--- config.mk ---
export PLATFORM = ihp-sg13g2
export DESIGN_NAME = spi_shift_engine
export DESIGN_NICKNAME = d
export VERILOG_FILES = /design/src/rtl/spi_pkg.sv /design/src/rtl/spi_clock_gen.sv /design/src/rtl/spi_shift_engine.sv
export SDC_FILE = /design/constraint.sdc
export NUM_CORES = 1
export LEC_CHECK = 0
export ABC_CLOCK_PERIOD_IN_PS = 3800
export BUFFER_PORTS_ARGS = -buffer_cell sg13g2_buf_2
export CORE_ASPECT_RATIO = 0.7
export CORE_MARGIN = 25
export CORE_UTILIZATION = 25
export CTS_CLUSTER_SIZE = 5
export DETAILED_ROUTE_END_ITERATION = 7
export PLACE_DENSITY_LB_ADDON = 0.3
export SLEW_MARGIN = 40
export SYNTH_ARGS = -nofsm -noshare
export SYNTH_HDL_FRONTEND = slang
export SYNTH_SLANG_ARGS = --single-unit
--- constraint.sdc ---
create_clock -name clk -period 3.8 [get_ports clk]
set_input_delay 0.19 -clock clk [delete_from_list [all_inputs] [get_ports clk]]
set_output_delay 0.19 -clock clk [all_outputs]
set_load 0.05 [all_outputs]
--- src/rtl/spi_pkg.sv ---
// Shared types and default widths for the SPI shift engine and its ring buffer.
package spi_pkg;

   localparam int unsigned SPI_DATAWIDTH = 8;
   localparam int unsigned SPI_DIVWIDTH  = 16;
   localparam int unsigned SPI_CSHOLD    = 2;

   typedef enum logic [2:0] {
      IDLE     = 3'd0,
      FETCH    = 3'd1,
      LATCH    = 3'd2,
      CS_SETUP = 3'd3,
      SHIFT    = 3'd4,
      STORE    = 3'd5,
      CS_HOLD  = 3'd6
   } spiState_t;

endpackage

--- src/rtl/spi_clock_gen.sv ---
// SCLK generator: half-period counter plus per-word edge counter.
// Edge pulses are combinational and coincide with the clk edge on which sclk toggles.
module spi_clock_gen
   import spi_pkg::*;
#(
   parameter int unsigned DATAWIDTH = SPI_DATAWIDTH,
   parameter int unsigned DIVWIDTH  = SPI_DIVWIDTH
) (
   input  logic                clk,
   input  logic                reset,
   input  logic                run_i,
   input  logic [DIVWIDTH-1:0] divider_i,
   input  logic                cpol_i,
   output logic                sclk_o,
   output logic                leading_edge_c_o,
   output logic                trailing_edge_c_o,
   output logic                last_edge_c_o
);

   localparam int unsigned EDGES = 2 * DATAWIDTH;
   localparam int unsigned ECW   = $clog2(EDGES);

   logic [DIVWIDTH-1:0] half_q, half_d;
   logic [ECW-1:0]      edge_q, edge_d;
   logic                sclk_q, sclk_d;
   logic                edge_c;

   always_ff @(posedge clk or posedge reset) begin
      if (reset) begin
         half_q <= '0;
         edge_q <= '0;
         sclk_q <= 1'b0;
      end else begin
         half_q <= half_d;
         edge_q <= edge_d;
         sclk_q <= sclk_d;
      end
   end

   // Outside a word sclk rests at the idle level and both counters clear.
   always_comb begin
      half_d = '0;
      edge_d = '0;
      sclk_d = cpol_i;
      edge_c = run_i && (half_q == divider_i);
      if (run_i) begin
         if (edge_c) begin
            sclk_d = ~sclk_q;
            edge_d = edge_q + ECW'(1);
         end else begin
            sclk_d = sclk_q;
            half_d = half_q + DIVWIDTH'(1);
            edge_d = edge_q;
         end
      end
   end

   // Edge number is edge_q+1, so an even edge_q marks an odd (leading) edge.
   assign leading_edge_c_o  = edge_c && !edge_q[0];
   assign trailing_edge_c_o = edge_c &&  edge_q[0];
   assign last_edge_c_o     = edge_c && (edge_q == ECW'(EDGES - 1));
   assign sclk_o            = sclk_q;

endmodule

--- src/rtl/spi_shift_engine.sv ---
// SPI master shift engine between the ring buffer core port and the SPI pins.
// Optional SPI_LSB_FIRST_EN adds the lsbFirst input for LSB-first framing.
module spi_shift_engine
   import spi_pkg::*;
#(
   parameter int unsigned DATAWIDTH = SPI_DATAWIDTH,
   parameter int unsigned DIVWIDTH  = SPI_DIVWIDTH,
   parameter int unsigned CSHOLD    = SPI_CSHOLD
) (
   input  logic                 clk,
   input  logic                 reset,
   input  logic                 enable,
   input  logic                 cpol,
   input  logic                 cpha,
   input  logic [DIVWIDTH-1:0]  clockDivider,
`ifdef SPI_LSB_FIRST_EN
   input  logic                 lsbFirst,
`endif
   input  logic [DATAWIDTH-1:0] txData,
   input  logic                 txDataReady,
   output logic                 txRead,
   output logic [DATAWIDTH-1:0] rxData,
   output logic                 rxWrite,
   output logic                 sclk,
   output logic                 mosi,
   input  logic                 miso,
   output logic                 csN,
   output logic                 busy,
   output logic                 done
);

   localparam int unsigned HOLD_W = $clog2(CSHOLD + 1);
   localparam int unsigned WAIT_W = (DIVWIDTH > HOLD_W) ? DIVWIDTH : HOLD_W;

   spiState_t             state_q, state_d;
   logic [WAIT_W-1:0]     cnt_q, cnt_d;
   logic [DATAWIDTH-1:0]  sh_q, sh_d;
   logic [DATAWIDTH-1:0]  rx_q, rx_d;
   logic [DATAWIDTH-1:0]  rx_data_q, rx_data_d;
   logic [DIVWIDTH-1:0]   div_q, div_d;
   logic                  cpol_q, cpol_d;
   logic                  cpha_q, cpha_d;
   logic                  cs_n_q, cs_n_d;
   logic                  mosi_q, mosi_d;
   logic                  tx_read_q, tx_read_d;
   logic                  rx_write_q, rx_write_d;
   logic                  done_q, done_d;
   logic                  busy_q, busy_d;

   logic                  start_c;
   logic                  lsb_first;
   logic                  gen_cpol;
   logic                  lead_c, trail_c, last_c;

   function automatic logic first_bit(input logic [DATAWIDTH-1:0] v, input logic lsb);
      return lsb ? v[0] : v[DATAWIDTH-1];
   endfunction

   function automatic logic [DATAWIDTH-1:0] shift_out(input logic [DATAWIDTH-1:0] v,
                                                      input logic lsb);
      return lsb ? {1'b0, v[DATAWIDTH-1:1]} : {v[DATAWIDTH-2:0], 1'b0};
   endfunction

   function automatic logic [DATAWIDTH-1:0] shift_in(input logic [DATAWIDTH-1:0] v,
                                                     input logic b, input logic lsb);
      return lsb ? {b, v[DATAWIDTH-1:1]} : {v[DATAWIDTH-2:0], b};
   endfunction

   assign start_c = (state_q == IDLE) && enable && txDataReady;

`ifdef SPI_LSB_FIRST_EN
   logic lsb_first_q;

   always_ff @(posedge clk or posedge reset) begin
      if (reset) begin
         lsb_first_q <= 1'b0;
      end else if (start_c) begin
         lsb_first_q <= lsbFirst;
      end
   end

   assign lsb_first = lsb_first_q;
`else
   assign lsb_first = 1'b0;
`endif

   // In IDLE sclk follows the live cpol; during a frame it uses the latched copy.
   assign gen_cpol = (state_q == IDLE) ? cpol : cpol_q;

   spi_clock_gen #(
      .DATAWIDTH (DATAWIDTH),
      .DIVWIDTH  (DIVWIDTH)
   ) u_clock_gen (
      .clk               (clk),
      .reset             (reset),
      .run_i             (state_q == SHIFT),
      .divider_i         (div_q),
      .cpol_i            (gen_cpol),
      .sclk_o            (sclk),
      .leading_edge_c_o  (lead_c),
      .trailing_edge_c_o (trail_c),
      .last_edge_c_o     (last_c)
   );

   always_ff @(posedge clk or posedge reset) begin
      if (reset) begin
         state_q    <= IDLE;
         cnt_q      <= '0;
         sh_q       <= '0;
         rx_q       <= '0;
         rx_data_q  <= '0;
         div_q      <= '0;
         cpol_q     <= 1'b0;
         cpha_q     <= 1'b0;
         cs_n_q     <= 1'b1;
         mosi_q     <= 1'b0;
         tx_read_q  <= 1'b0;
         rx_write_q <= 1'b0;
         done_q     <= 1'b0;
         busy_q     <= 1'b0;
      end else begin
         state_q    <= state_d;
         cnt_q      <= cnt_d;
         sh_q       <= sh_d;
         rx_q       <= rx_d;
         rx_data_q  <= rx_data_d;
         div_q      <= div_d;
         cpol_q     <= cpol_d;
         cpha_q     <= cpha_d;
         cs_n_q     <= cs_n_d;
         mosi_q     <= mosi_d;
         tx_read_q  <= tx_read_d;
         rx_write_q <= rx_write_d;
         done_q     <= done_d;
         busy_q     <= busy_d;
      end
   end

   always_comb begin
      state_d   = state_q;
      cnt_d     = cnt_q;
      sh_d      = sh_q;
      rx_d      = rx_q;
      rx_data_d = rx_data_q;
      div_d     = div_q;
      cpol_d    = cpol_q;
      cpha_d    = cpha_q;
      cs_n_d    = cs_n_q;
      mosi_d    = mosi_q;

      unique case (state_q)
         IDLE: begin
            if (start_c) begin
               state_d = FETCH;
               cpol_d  = cpol;
               cpha_d  = cpha;
               div_d   = clockDivider;
            end
         end
         FETCH: state_d = LATCH;
         LATCH: begin
            sh_d  = txData;
            cnt_d = '0;
            if (!cpha_q) begin
               mosi_d = first_bit(txData, lsb_first);
            end
            // A low csN here means we are mid-burst and skip the setup delay.
            if (cs_n_q) begin
               state_d = CS_SETUP;
               cs_n_d  = 1'b0;
            end else begin
               state_d = SHIFT;
            end
         end
         CS_SETUP: begin
            if (cnt_q == WAIT_W'(div_q)) begin
               cnt_d   = '0;
               state_d = SHIFT;
            end else begin
               cnt_d = cnt_q + WAIT_W'(1);
            end
         end
         SHIFT: begin
            if (lead_c) begin
               if (!cpha_q) begin
                  rx_d = shift_in(rx_q, miso, lsb_first);
               end else begin
                  mosi_d = first_bit(sh_q, lsb_first);
                  sh_d   = shift_out(sh_q, lsb_first);
               end
            end
            if (trail_c) begin
               if (cpha_q) begin
                  rx_d = shift_in(rx_q, miso, lsb_first);
               end else if (!last_c) begin
                  sh_d   = shift_out(sh_q, lsb_first);
                  mosi_d = first_bit(shift_out(sh_q, lsb_first), lsb_first);
               end
            end
            if (last_c) begin
               state_d = STORE;
            end
         end
         STORE: begin
            if (enable && txDataReady) begin
               state_d = FETCH;
            end else begin
               state_d = CS_HOLD;
               cnt_d   = '0;
            end
         end
         CS_HOLD: begin
            // csN itself distinguishes the low half-period from the high guard time.
            if (!cs_n_q) begin
               if (cnt_q == WAIT_W'(div_q)) begin
                  cs_n_d = 1'b1;
                  cnt_d  = '0;
               end else begin
                  cnt_d = cnt_q + WAIT_W'(1);
               end
            end else if (cnt_q == WAIT_W'(CSHOLD - 1)) begin
               state_d = IDLE;
               cnt_d   = '0;
            end else begin
               cnt_d = cnt_q + WAIT_W'(1);
            end
         end
         default: state_d = IDLE;
      endcase

      // Registered strobes line up with the state they belong to.
      tx_read_d  = (state_d == LATCH);
      rx_write_d = (state_d == STORE);
      done_d     = (state_d == STORE);
      busy_d     = (state_d != IDLE);
      if (state_d == STORE) begin
         rx_data_d = rx_d;
      end
   end

   assign txRead  = tx_read_q;
   assign rxData  = rx_data_q;
   assign rxWrite = rx_write_q;
   assign mosi    = mosi_q;
   assign csN     = cs_n_q;
   assign busy    = busy_q;
   assign done    = done_q;

endmodule
Word level (Yosys, flattened, before mapping):

Cells that the tools add are included.

* div/mod/pow operators: 0
* reductions and logical operators: 16
* magnitude comparators: 0
* add/subtract/negate cells: 3
* shift-type cells: 0
* multiplexer cells: 41
* equality and inequality tests: 15
* multiply operators: 0
* bitwise gates (word level): 1

Operators with widths (count)
* two-way mux 16 bit: 6
* two-way mux 8 bit: 10
* case mux 16 bit (4 select lines): 1
* adder 16 x 1 -> 16 bit, second input constant: 2
* == test 16 bit: 2
* two-way mux 3 bit: 7
* case mux 3 bit (7 select lines): 1
* == test 16 x 1 -> 1 bit, second input constant: 1
* case mux 8 bit (2 select lines): 1
* == test 3 bit, second input constant: 4
* two-way mux 1 bit: 11
* == test 3 x 2 -> 1 bit, second input constant: 3
* two-way mux 4 bit: 2
* logical AND 1 bit: 7
* != test 2 bit, second input constant: 3
* AND reduction 2 bit: 3
* adder 4 x 1 -> 4 bit, second input constant: 1
* == test 4 bit, second input constant: 1
* case mux 1 bit (2 select lines): 2
* nonzero test 2 bit: 2
* nonzero test 4 bit: 1
* == test 3 x 1 -> 1 bit, second input constant: 1
* logical NOT 3 bit: 1
* nonzero test 3 bit: 1
* 2 further kinds: 2

* logic and storage cells: 92
* RAM bits: 0
* input bits: 31
* register bits after elaboration: 87
* memories kept: 0
* bits in read-only memories: 0
* output and inout bits: 15
* latch bits: 0

Depth between registers and ports, before layout:

Gate-level depths: netlist of run 1.

* word-level depth: 8
* gate-level depth with buffers: 10
* mapped depth without buffers: 6

Modules after synthesis:

A second synthesis of run 1 with hierarchy kept.

* cell total of the unflattened synthesis: 424
* area, all modules: 8064.7 sq um

Modules (own cells, without submodules)
* spi_shift_engine: cells each 301, sequential area each 3233.3 sq um, area an instance 5961.8 sq um, instances 1
* spi_clock_gen: cells each 123, sequential area each 1028.8 sq um, area an instance 2102.9 sq um, instances 1

Least setup slack after synthesis of run 1:

Ideal clock, no wire load.

* path type: register -> register
* from: register state_q[0]
* to: register cnt_q[15]
* period minus slack after synthesis: 1.310 ns
* slack: 2.490 ns
* library setup time: 0.121 ns
* buffers on the path: 2
* cell stages (with the launch flop): 9
* required time: 3.679 ns
* arrival time: 1.188 ns
* cell sequence: dfrbpq_1 buf_4 and2_1 buf_2 mux2_2 nor4_2 nand4_1 xor2_1 nor2_1

* longest elaborated chain between the ends: 3
* elaborated cells on any way between the ends: 8
* those cells by class: 5 x eq/ne; 1 x mux; 2 x reduce/logical

Ends and longest elaborated chain
* start, declared: RTL line spi_shift_engine.sv:35 `spiState_t state_q, state_d;`
* start signal, assigned: RTL line spi_shift_engine.sv:122 `state_q <= state_d;`
* == test 3 bit or == test 3 x 2 -> 1 bit (tied branches): RTL line spi_shift_engine.sv:151 `unique case (state_q)`
* nonzero test 4 bit (no line) or != test 2 bit (tied branches)
* AND reduction 2 bit (no line)
* end signal, assigned: RTL line spi_shift_engine.sv:123 `cnt_q <= cnt_d;`
* end, declared: RTL line spi_shift_engine.sv:36 `logic [WAIT_W-1:0] cnt_q, cnt_d;`

Several ways; a longest one is shown, not always the timed one.
A chain may end at the register's enable or synchronous reset.

Worst setup path after layout of run 1:

* from: register cnt_q[5]
* to: register cnt_q[15]

* longest elaborated chain between the ends: 4
* elaborated cells on any way between the ends: 7
* those cells by class: 1 x add/sub; 2 x eq/ne; 4 x mux

Ends and longest elaborated chain
* adder 16 x 1 -> 16 bit (tied with other cells): RTL line spi_shift_engine.sv:180, spi_shift_engine.sv:219, spi_shift_engine.sv:225
* two-way mux 16 bit (on tied branches): RTL line spi_shift_engine.sv:176, spi_shift_engine.sv:215, spi_shift_engine.sv:221
* two-way mux 16 bit: RTL line spi_shift_engine.sv:214 `if (!cs_n_q) begin`
* case mux 16 bit (4 select lines) (*): RTL line spi_shift_engine.sv:151

Mark *: on every way between the ends. The rest lies on a longest branch, timed or not.

==> run_results.csv, run 1 <==
group,metric,value,unit
yosys,synth-seq-cells,87,
job,maxCapViolations,0,
layout,fillers,2189,
power_and_ir_drop,ir_drop,2970,uV
clock_tree,cts_hold_buf,0,
critical_path,cp-start-kind,"register",
grt,grt_pass1_wl,25.0,mm
detailed_routing,first_pass_iters,4,
placed_design,port-buffer-count,45,
grt,grt_max_degree,17,
sta,setup_ws,2.02,ns
detailed_routing,drc,0,
die,taps,0,
status,violations,"fanout limit",
power_and_ir_drop,finalPower,0.00321,W
layout,final_cells,532,
worst_hold_path,hp-class,"primary input to register",
detailed_routing,first_iter_violations,175,
critical_path,critPathMaxFanout,8,
sta,slew_violations,0,
layout,area_growth,12.9,%
die,start_util,25.6,%
placed_design,numPlacedInstances,506,
status,status,"finished with violations",
yosys,yosys_most_used_dff,"dfrbpq_1",
detailed_routing,route.metal3.wl,7.82,mm
yosys,synth.cell_area,8540,sq um
critical_path,crit_type,"register to register",
sta,finalSetupTns,0,ns
critical_path,crit_chain,"xor2_1 > nor4_1 > nand4_1 > o21ai_1 > and2_1 > buf_1 > nor2_1",
layout,final_nets,556,
power_and_ir_drop,total_leakage_power,1530,nW
critical_path,worstSetupEndpointType,"register",
clock_tree,postCtsSetupBuffers,0,
yosys,netlist.area_leader.share,49.9,%
die,io_pins,46,
sta,hold_viol,0,
clock_tree,cts_resized,0,
critical_path,slowest_stage,"nand4_1",
sta,period_needed,1.78,ns
yosys,syn_area_per_cell,18.4,sq um
placed_design,hpwlAfterDp,12.8,mm
critical_path,crit_arrival,1.95,ns
detailed_routing,dr_wl_metal4,189,um
sta,rsz0062_at_grt,"no",
placed_design,dpl_worst_slack,2.06,ns
detailed_routing,wl_per_cell,30.8,um
clock_tree,cts_tree,"built",
sta,setup_viol,0,
power_and_ir_drop,p_per_area,333,nW/um^2
clock_tree,numCtsBuffers,17,
sta,period_share,46.8,%
yosys,yosysMostFrequentCell,"dfrbpq_1",
grt,grt_pass1_vias,3595,
layout,drive_gt1_share,13.2,%
die,rows,40,
yosys,syn_inst,463,
placed_design,globalplace.congestion,0.489,
clock_tree,clk_pin_slew,0.03,ns
clock_tree,clk_latency,0.30,ns
sta,fmax,562,MHz
yosys,synth_nets,494,
sta,holdWs,0.0860,ns
detailed_routing,totalWireLength,16.4,mm
detailed_routing,vias,3394,
yosys,yosysTopAreaCell,"dfrbpq_1",
grt,grt_antenna_before_repair,0,
grt,grt_overflow,0,
clock_tree,clock-sinks,87,
yosys,synth_warnings,1,
critical_path,crit_required,3.98,ns
sta,drv_fanout,1,
clock_tree,clk_path_buf_depth,2,
critical_path,slowest_delay,0.42,ns
die,die_h,205,um
clock_tree,cts_root_buf,"buf_8",
grt,track_usage,3.99,%
die,die_area,55400,sq um
layout,diodes,0,
detailed_routing,vias_per_cell,6.38,
clock_tree,cts.htree.levels,4,
sta,worst_pin_slew,0.459,ns
die,die_w,271,um
yosys,synth.distinct_cells,30,
detailed_routing,wl_metal2,8.38,mm
die,core_area,33300,sq um
sta,fin_skew,0.00670,ns
yosys,ys_top_cells_by_area,"dfrbpq_1, mux2_1, xor2_1, xnor2_1, nor2_1",
yosys,synth_seq_area_share,49.9,%
detailed_routing,ant_nets,0,
yosys,netlist_top_cells_count,"dfrbpq_1, mux2_1, nor2_1",
sta,max-slew-margin-rel,81.7,%
## per-layer routing
| metal | global-route usage (%) | share of wire, % |
|---|---|---|
| Metal3 | 7.03 | 48 |
| Metal5 | 0 | 0 |
| Metal4 | 0 | 1.2 |
| Metal2 | 9.11 | 51 |
## sequential cells by signal (all words and copies together) (netlist names), 3 cells and up
signal,cells
cnt_q,16
div_q,16
rxData,8
rx_q,8
sh_q,8
state_q,3
u_clock_gen.edge_q,4
u_clock_gen.half_q,16
## placed cells by master, fill, tap and decap left out, types with 23 or more instances in the layout
cell / count
xor2_1: 35
xnor2_1: 32
mux2_1: 51
nand3_1: 24
buf_2: 45
buf_1: 32
nand2_1: 37
o21ai_1: 23
dfrbpq_1: 87
nor2_1: 44
## logic make-up after synthesis
logic type | count (synthesis) | share of synthesized area (%)
AO/OA/AOI/OAI | 47 | 5.71
XOR/XNOR | 67 | 11.4
buffers and inverters | 45 | 4.67
flip-flops | 87 | 49.9
multiplexers | 52 | 11.1
AND/OR/NAND/NOR | 165 | 17.3
## cell type report
type / count / area (sq um) / share of cell area [%]
Clock inverter: 9 / 49.0 / 0.508
Inverter: 11 / 61.7 / 0.640
Timing Repair Buffer: 77 / 640 / 6.64
Clock buffer: 17 / 749 / 7.77
Multi-Input combinational cell: 331 / 3880 / 40.2
Sequential cell: 87 / 4260 / 44.2
## path summary, 6_finish.rpt
check / from / slack (ns) / end / cells after the start
worst max-delay path: cnt_q[5]$_DFFE_PP0P_ / 2.02 / cnt_q[15]$_DFFE_PP0P_ / 7
worst min-delay path: clockDivider[9] / 0.09 / div_q[9]$_DFFE_PP0P_ / 2
worst max register to register: cnt_q[5]$_DFFE_PP0P_ / 2.02 / cnt_q[15]$_DFFE_PP0P_ / 7
worst min register to register: cpol_q$_DFFE_PP0P_ / 0.30 / u_clock_gen.sclk_o$_DFFE_PP0P_ / 2
max in group asynchronous: reset / 2.65 / cnt_q[2]$_DFFE_PP0P_ / 6
min in group asynchronous: reset / 0.21 / u_clock_gen.half_q[7]$_DFF_PP0_ / 2
## power breakdown
group          switching [W]  internal [W]
Sequential          0.000133       0.00149
Combinational       0.000351      0.000296
Clock               0.000299      0.000637
Total               0.000782       0.00242
## through the flow
stage	cell area, sq um	util [%]
2_1_floorplan	8540	-
3_3_place_gp	8840	26.5
3_5_place_dp	8840	26.5
4_1_cts	9640	28.9
5_1_grt	9640	28.9
6_report	9640	28.9
## worst max-delay path, delay by kind of cell (launching register included)
kind	cells	cell delay (ns)
AO/OA/AOI/OAI	1	0.22
XOR/XNOR	1	0.13
buffers and inverters	1	0.18
flip-flops	1	0.24
AND/OR/NAND/NOR	4	0.88
Power figures use the tool's default switching activity.
==> run 2, diff against run 1 <==
--- a/config.mk
+++ b/config.mk
@@ -5,7 +5,8 @@
 export SDC_FILE = /design/constraint.sdc
 export NUM_CORES = 1
 export LEC_CHECK = 0
-export ABC_CLOCK_PERIOD_IN_PS = 3800
+export ABC_AREA = 1
+export ABC_CLOCK_PERIOD_IN_PS = 1800
 export BUFFER_PORTS_ARGS = -buffer_cell sg13g2_buf_2
 export CORE_ASPECT_RATIO = 0.7
 export CORE_MARGIN = 25
==> constraint.sdc (replaced) <==
create_clock -name clk -period 1.8 [get_ports clk]
set_input_delay 0.09 -clock clk [delete_from_list [all_inputs] [get_ports clk]]
set_output_delay 0.09 -clock clk [all_outputs]
set_load 0.05 [all_outputs]
==> run_results.csv, run 2 <==
group,metric,value,unit
yosys,netlist_top_cells_count,"dfrbpq_1, inv_1, nor2_1",
critical_path,r2r_slack,0.20,ns
sta,worst_pin_slew,0.333,ns
yosys,synth_warnings,1,
sta,setup_viol,0,
layout,final_common_cell,"inv_1",
clock_tree,cts_resized,0,
clock_tree,cts_tree,"built",
yosys,synth.distinct_cells,31,
power_and_ir_drop,total_leakage_power,1550,nW
placed_design,numPlacedInstances,679,
yosys,syn_area_per_cell,14.4,sq um
sta,slew_violations,0,
yosys,netlist.area_leader.share,48.7,%
status,status,"finished with violations",
job,maxCapViolations,0,
worst_hold_path,hp-class,"primary input to register",
critical_path,slowest_stage,"nor3_2",
placed_design,hpwlAfterDp,14.9,mm
detailed_routing,wl_per_cell,26.2,um
critical_path,slowest_delay,0.21,ns
critical_path,worstSetupEndpointType,"register",
sta,drv_fanout,1,
grt,grt_antenna_before_repair,0,
grt,grt_pass1_vias,4548,
grt,track_usage,4.54,%
die,die_h,207,um
worst_hold_path,hp-start,"txData[2]",
yosys,synth.cell_area,8750,sq um
power_and_ir_drop,p_per_area,685,nW/um^2
clock_tree,cts.htree.levels,4,
layout,drive_gt1_share,12.0,%
detailed_routing,totalWireLength,18.9,mm
grt,grt_overflow,0,
layout,final_core_util,30.2,%
yosys,yosys_most_used_dff,"dfrbpq_1",
critical_path,r2r_cells,12,
critical_path,cp-start-kind,"register",
critical_path,critPathBufInv,2,
critical_path,crit_arrival,1.78,ns
grt,grt_max_degree,17,
layout,top_regs,"cnt_q: 16 flops, div_q: 16 flops, u_clock_gen.half_q: 16 flops",
critical_path,r2r_start,"div_q[1]$_DFFE_PP0P_",
grt,grt_pass1_wl,29.0,mm
sta,hold_viol,0,
sta,fmax,624,MHz
clock_tree,clk_pin_slew,0.03,ns
clock_tree,clock-sinks,87,
clock_tree,cts_root_buf,"buf_8",
sta,finalSetupTns,0,ns
critical_path,critPathMaxFanout,8,
critical_path,crit_type,"register to register",
yosys,yosysTopAreaCell,"dfrbpq_1",
clock_tree,clk_latency,0.30,ns
layout,final_nets,748,
die,start_util,25.3,%
worst_hold_path,whs_endpoint,"sh_q[2]$_DFFE_PP0P_",
layout,final_cells,724,
die,taps,0,
sta,period_share,89.0,%
power_and_ir_drop,finalPower,0.00714,W
layout,diodes,0,
yosys,ys_top_cells_by_area,"dfrbpq_1, nor2_1, nand2_1, inv_1, nand3_1",
critical_path,path_delay_family,"simple AND/OR/NAND/NOR gates",
layout,final_cell_mix,"inv_1, dfrbpq_1, nor2_1, nand2_1, nand3_1",
die,die_w,274,um
die,io_pins,46,
status,violations,"fanout limit",
detailed_routing,ant_nets,0,
critical_path,crit_chain,"inv_1 > nor2_1 > or2_1 > nor2b_1 > nand3_1 > nor3_2 > nand2_2 > buf_1 > nand2_2 > nand2_1 > nand3_1 > a21oi_1",
critical_path,crit_required,1.97,ns
placed_design,port-buffer-count,45,
clock_tree,numCtsBuffers,17,
critical_path,timing.rr.end,"sh_q[5]$_DFFE_PP0P_",
yosys,synth_seq_area_share,48.7,%
sta,fin_skew,0.00385,ns
sta,holdWs,0.0260,ns
detailed_routing,first_iter_violations,135,
sta,rsz0062_at_grt,"no",
worst_hold_path,hold_depth,3,
yosys,synth-seq-cells,87,
detailed_routing,drc,0,
detailed_routing,vias_per_cell,5.84,
clock_tree,clk_path_buf_depth,2,
detailed_routing,first_pass_iters,4,
die,core_area,34500,sq um
yosys,yosysMostFrequentCell,"dfrbpq_1",
layout,area_growth,19.2,%
sta,period_needed,1.60,ns
detailed_routing,vias,4226,
die,die_area,56500,sq um
die,rows,41,
sta,max-slew-margin-rel,86.7,%
power_and_ir_drop,ir_drop,6150,uV
yosys,synth_nets,640,
yosys,syn_inst,609,
placed_design,globalplace.congestion,0.460,
[run 2: worst max path at each step]
stage          cells past startpoint                               end                            start
3_3_place_gp                      13               sh_q[5]$_DFFE_PP0P_             state_q[0]$_DFF_PP0_
5_1_grt                           11              cnt_q[4]$_DFFE_PP0P_             div_q[7]$_DFFE_PP0P_
2_1_floorplan                      9  u_clock_gen.half_q[15]$_DFF_PP0_  u_clock_gen.half_q[1]$_DFF_PP0_
3_5_place_dp                      13               sh_q[1]$_DFFE_PP0P_             state_q[0]$_DFF_PP0_
6_report                          12               sh_q[5]$_DFFE_PP0P_             div_q[1]$_DFFE_PP0P_
4_1_cts                           12               sh_q[5]$_DFFE_PP0P_             state_q[2]$_DFF_PP0_
[run 2: final cells by class]
type / count / area (sq um)
clock inverters: 9 / 49.0
repair buffers: 107 / 1050
inverters: 88 / 484
fillers: 2356 / 24100
flip-flops and latches: 87 / 4260
clock buffers: 17 / 749
multi-input cells: 416 / 3830
[run 2: kinds of logic (layout without fill, tap and decap cells)]
group / after synthesis / after routing / synth area share, %
AO/OA/AOI/OAI: 62 / 62 / 6.64
XOR/XNOR: 25 / 25 / 4.15
multiplexers: 8 / 8 / 1.66
buffers and inverters: 106 / 221 / 7.45
AND/OR/NAND/NOR: 321 / 321 / 31.4
flip-flops: 87 / 87 / 48.7
[run 2: what timing repair did]
action,CTS,global route
hold buffers,18,0
hold endpoints to repair,18,0
setup buffers,0,1
setup endpoints to repair,0,2
[run 2: layer usage]
metal / GRT usage, % / vias up / routed length, um
Metal1: - / 2276 / -
Metal2: 9.88 / 1887 / 9340
Metal3: 8.39 / 59 / 9280
Metal4: 0 / 4 / 270
Metal5: 0 / - / 43
[run 2: metrics by stage]
step	worst slack, ns	cell area [sq um]
final	0.197	10400
after global routing	0.0192	10400
after CTS	0.143	10400
after detailed placement	0.171	9320
after global placement	0.158	9320
after floorplan	0.458	8750
[run 2: tightest hold or removal path: cells and delay by family]
family,cells,cell delay [ns]
AOI/OAI and AO/OA,2,0.15
buffers and inverters,1,0.06
[run 2: report_power, final]
group          switching, W  internal [W]  total [W]
logic              0.000982      0.000660    0.00164
registers          0.000274       0.00323    0.00350
clock network      0.000651       0.00135    0.00200
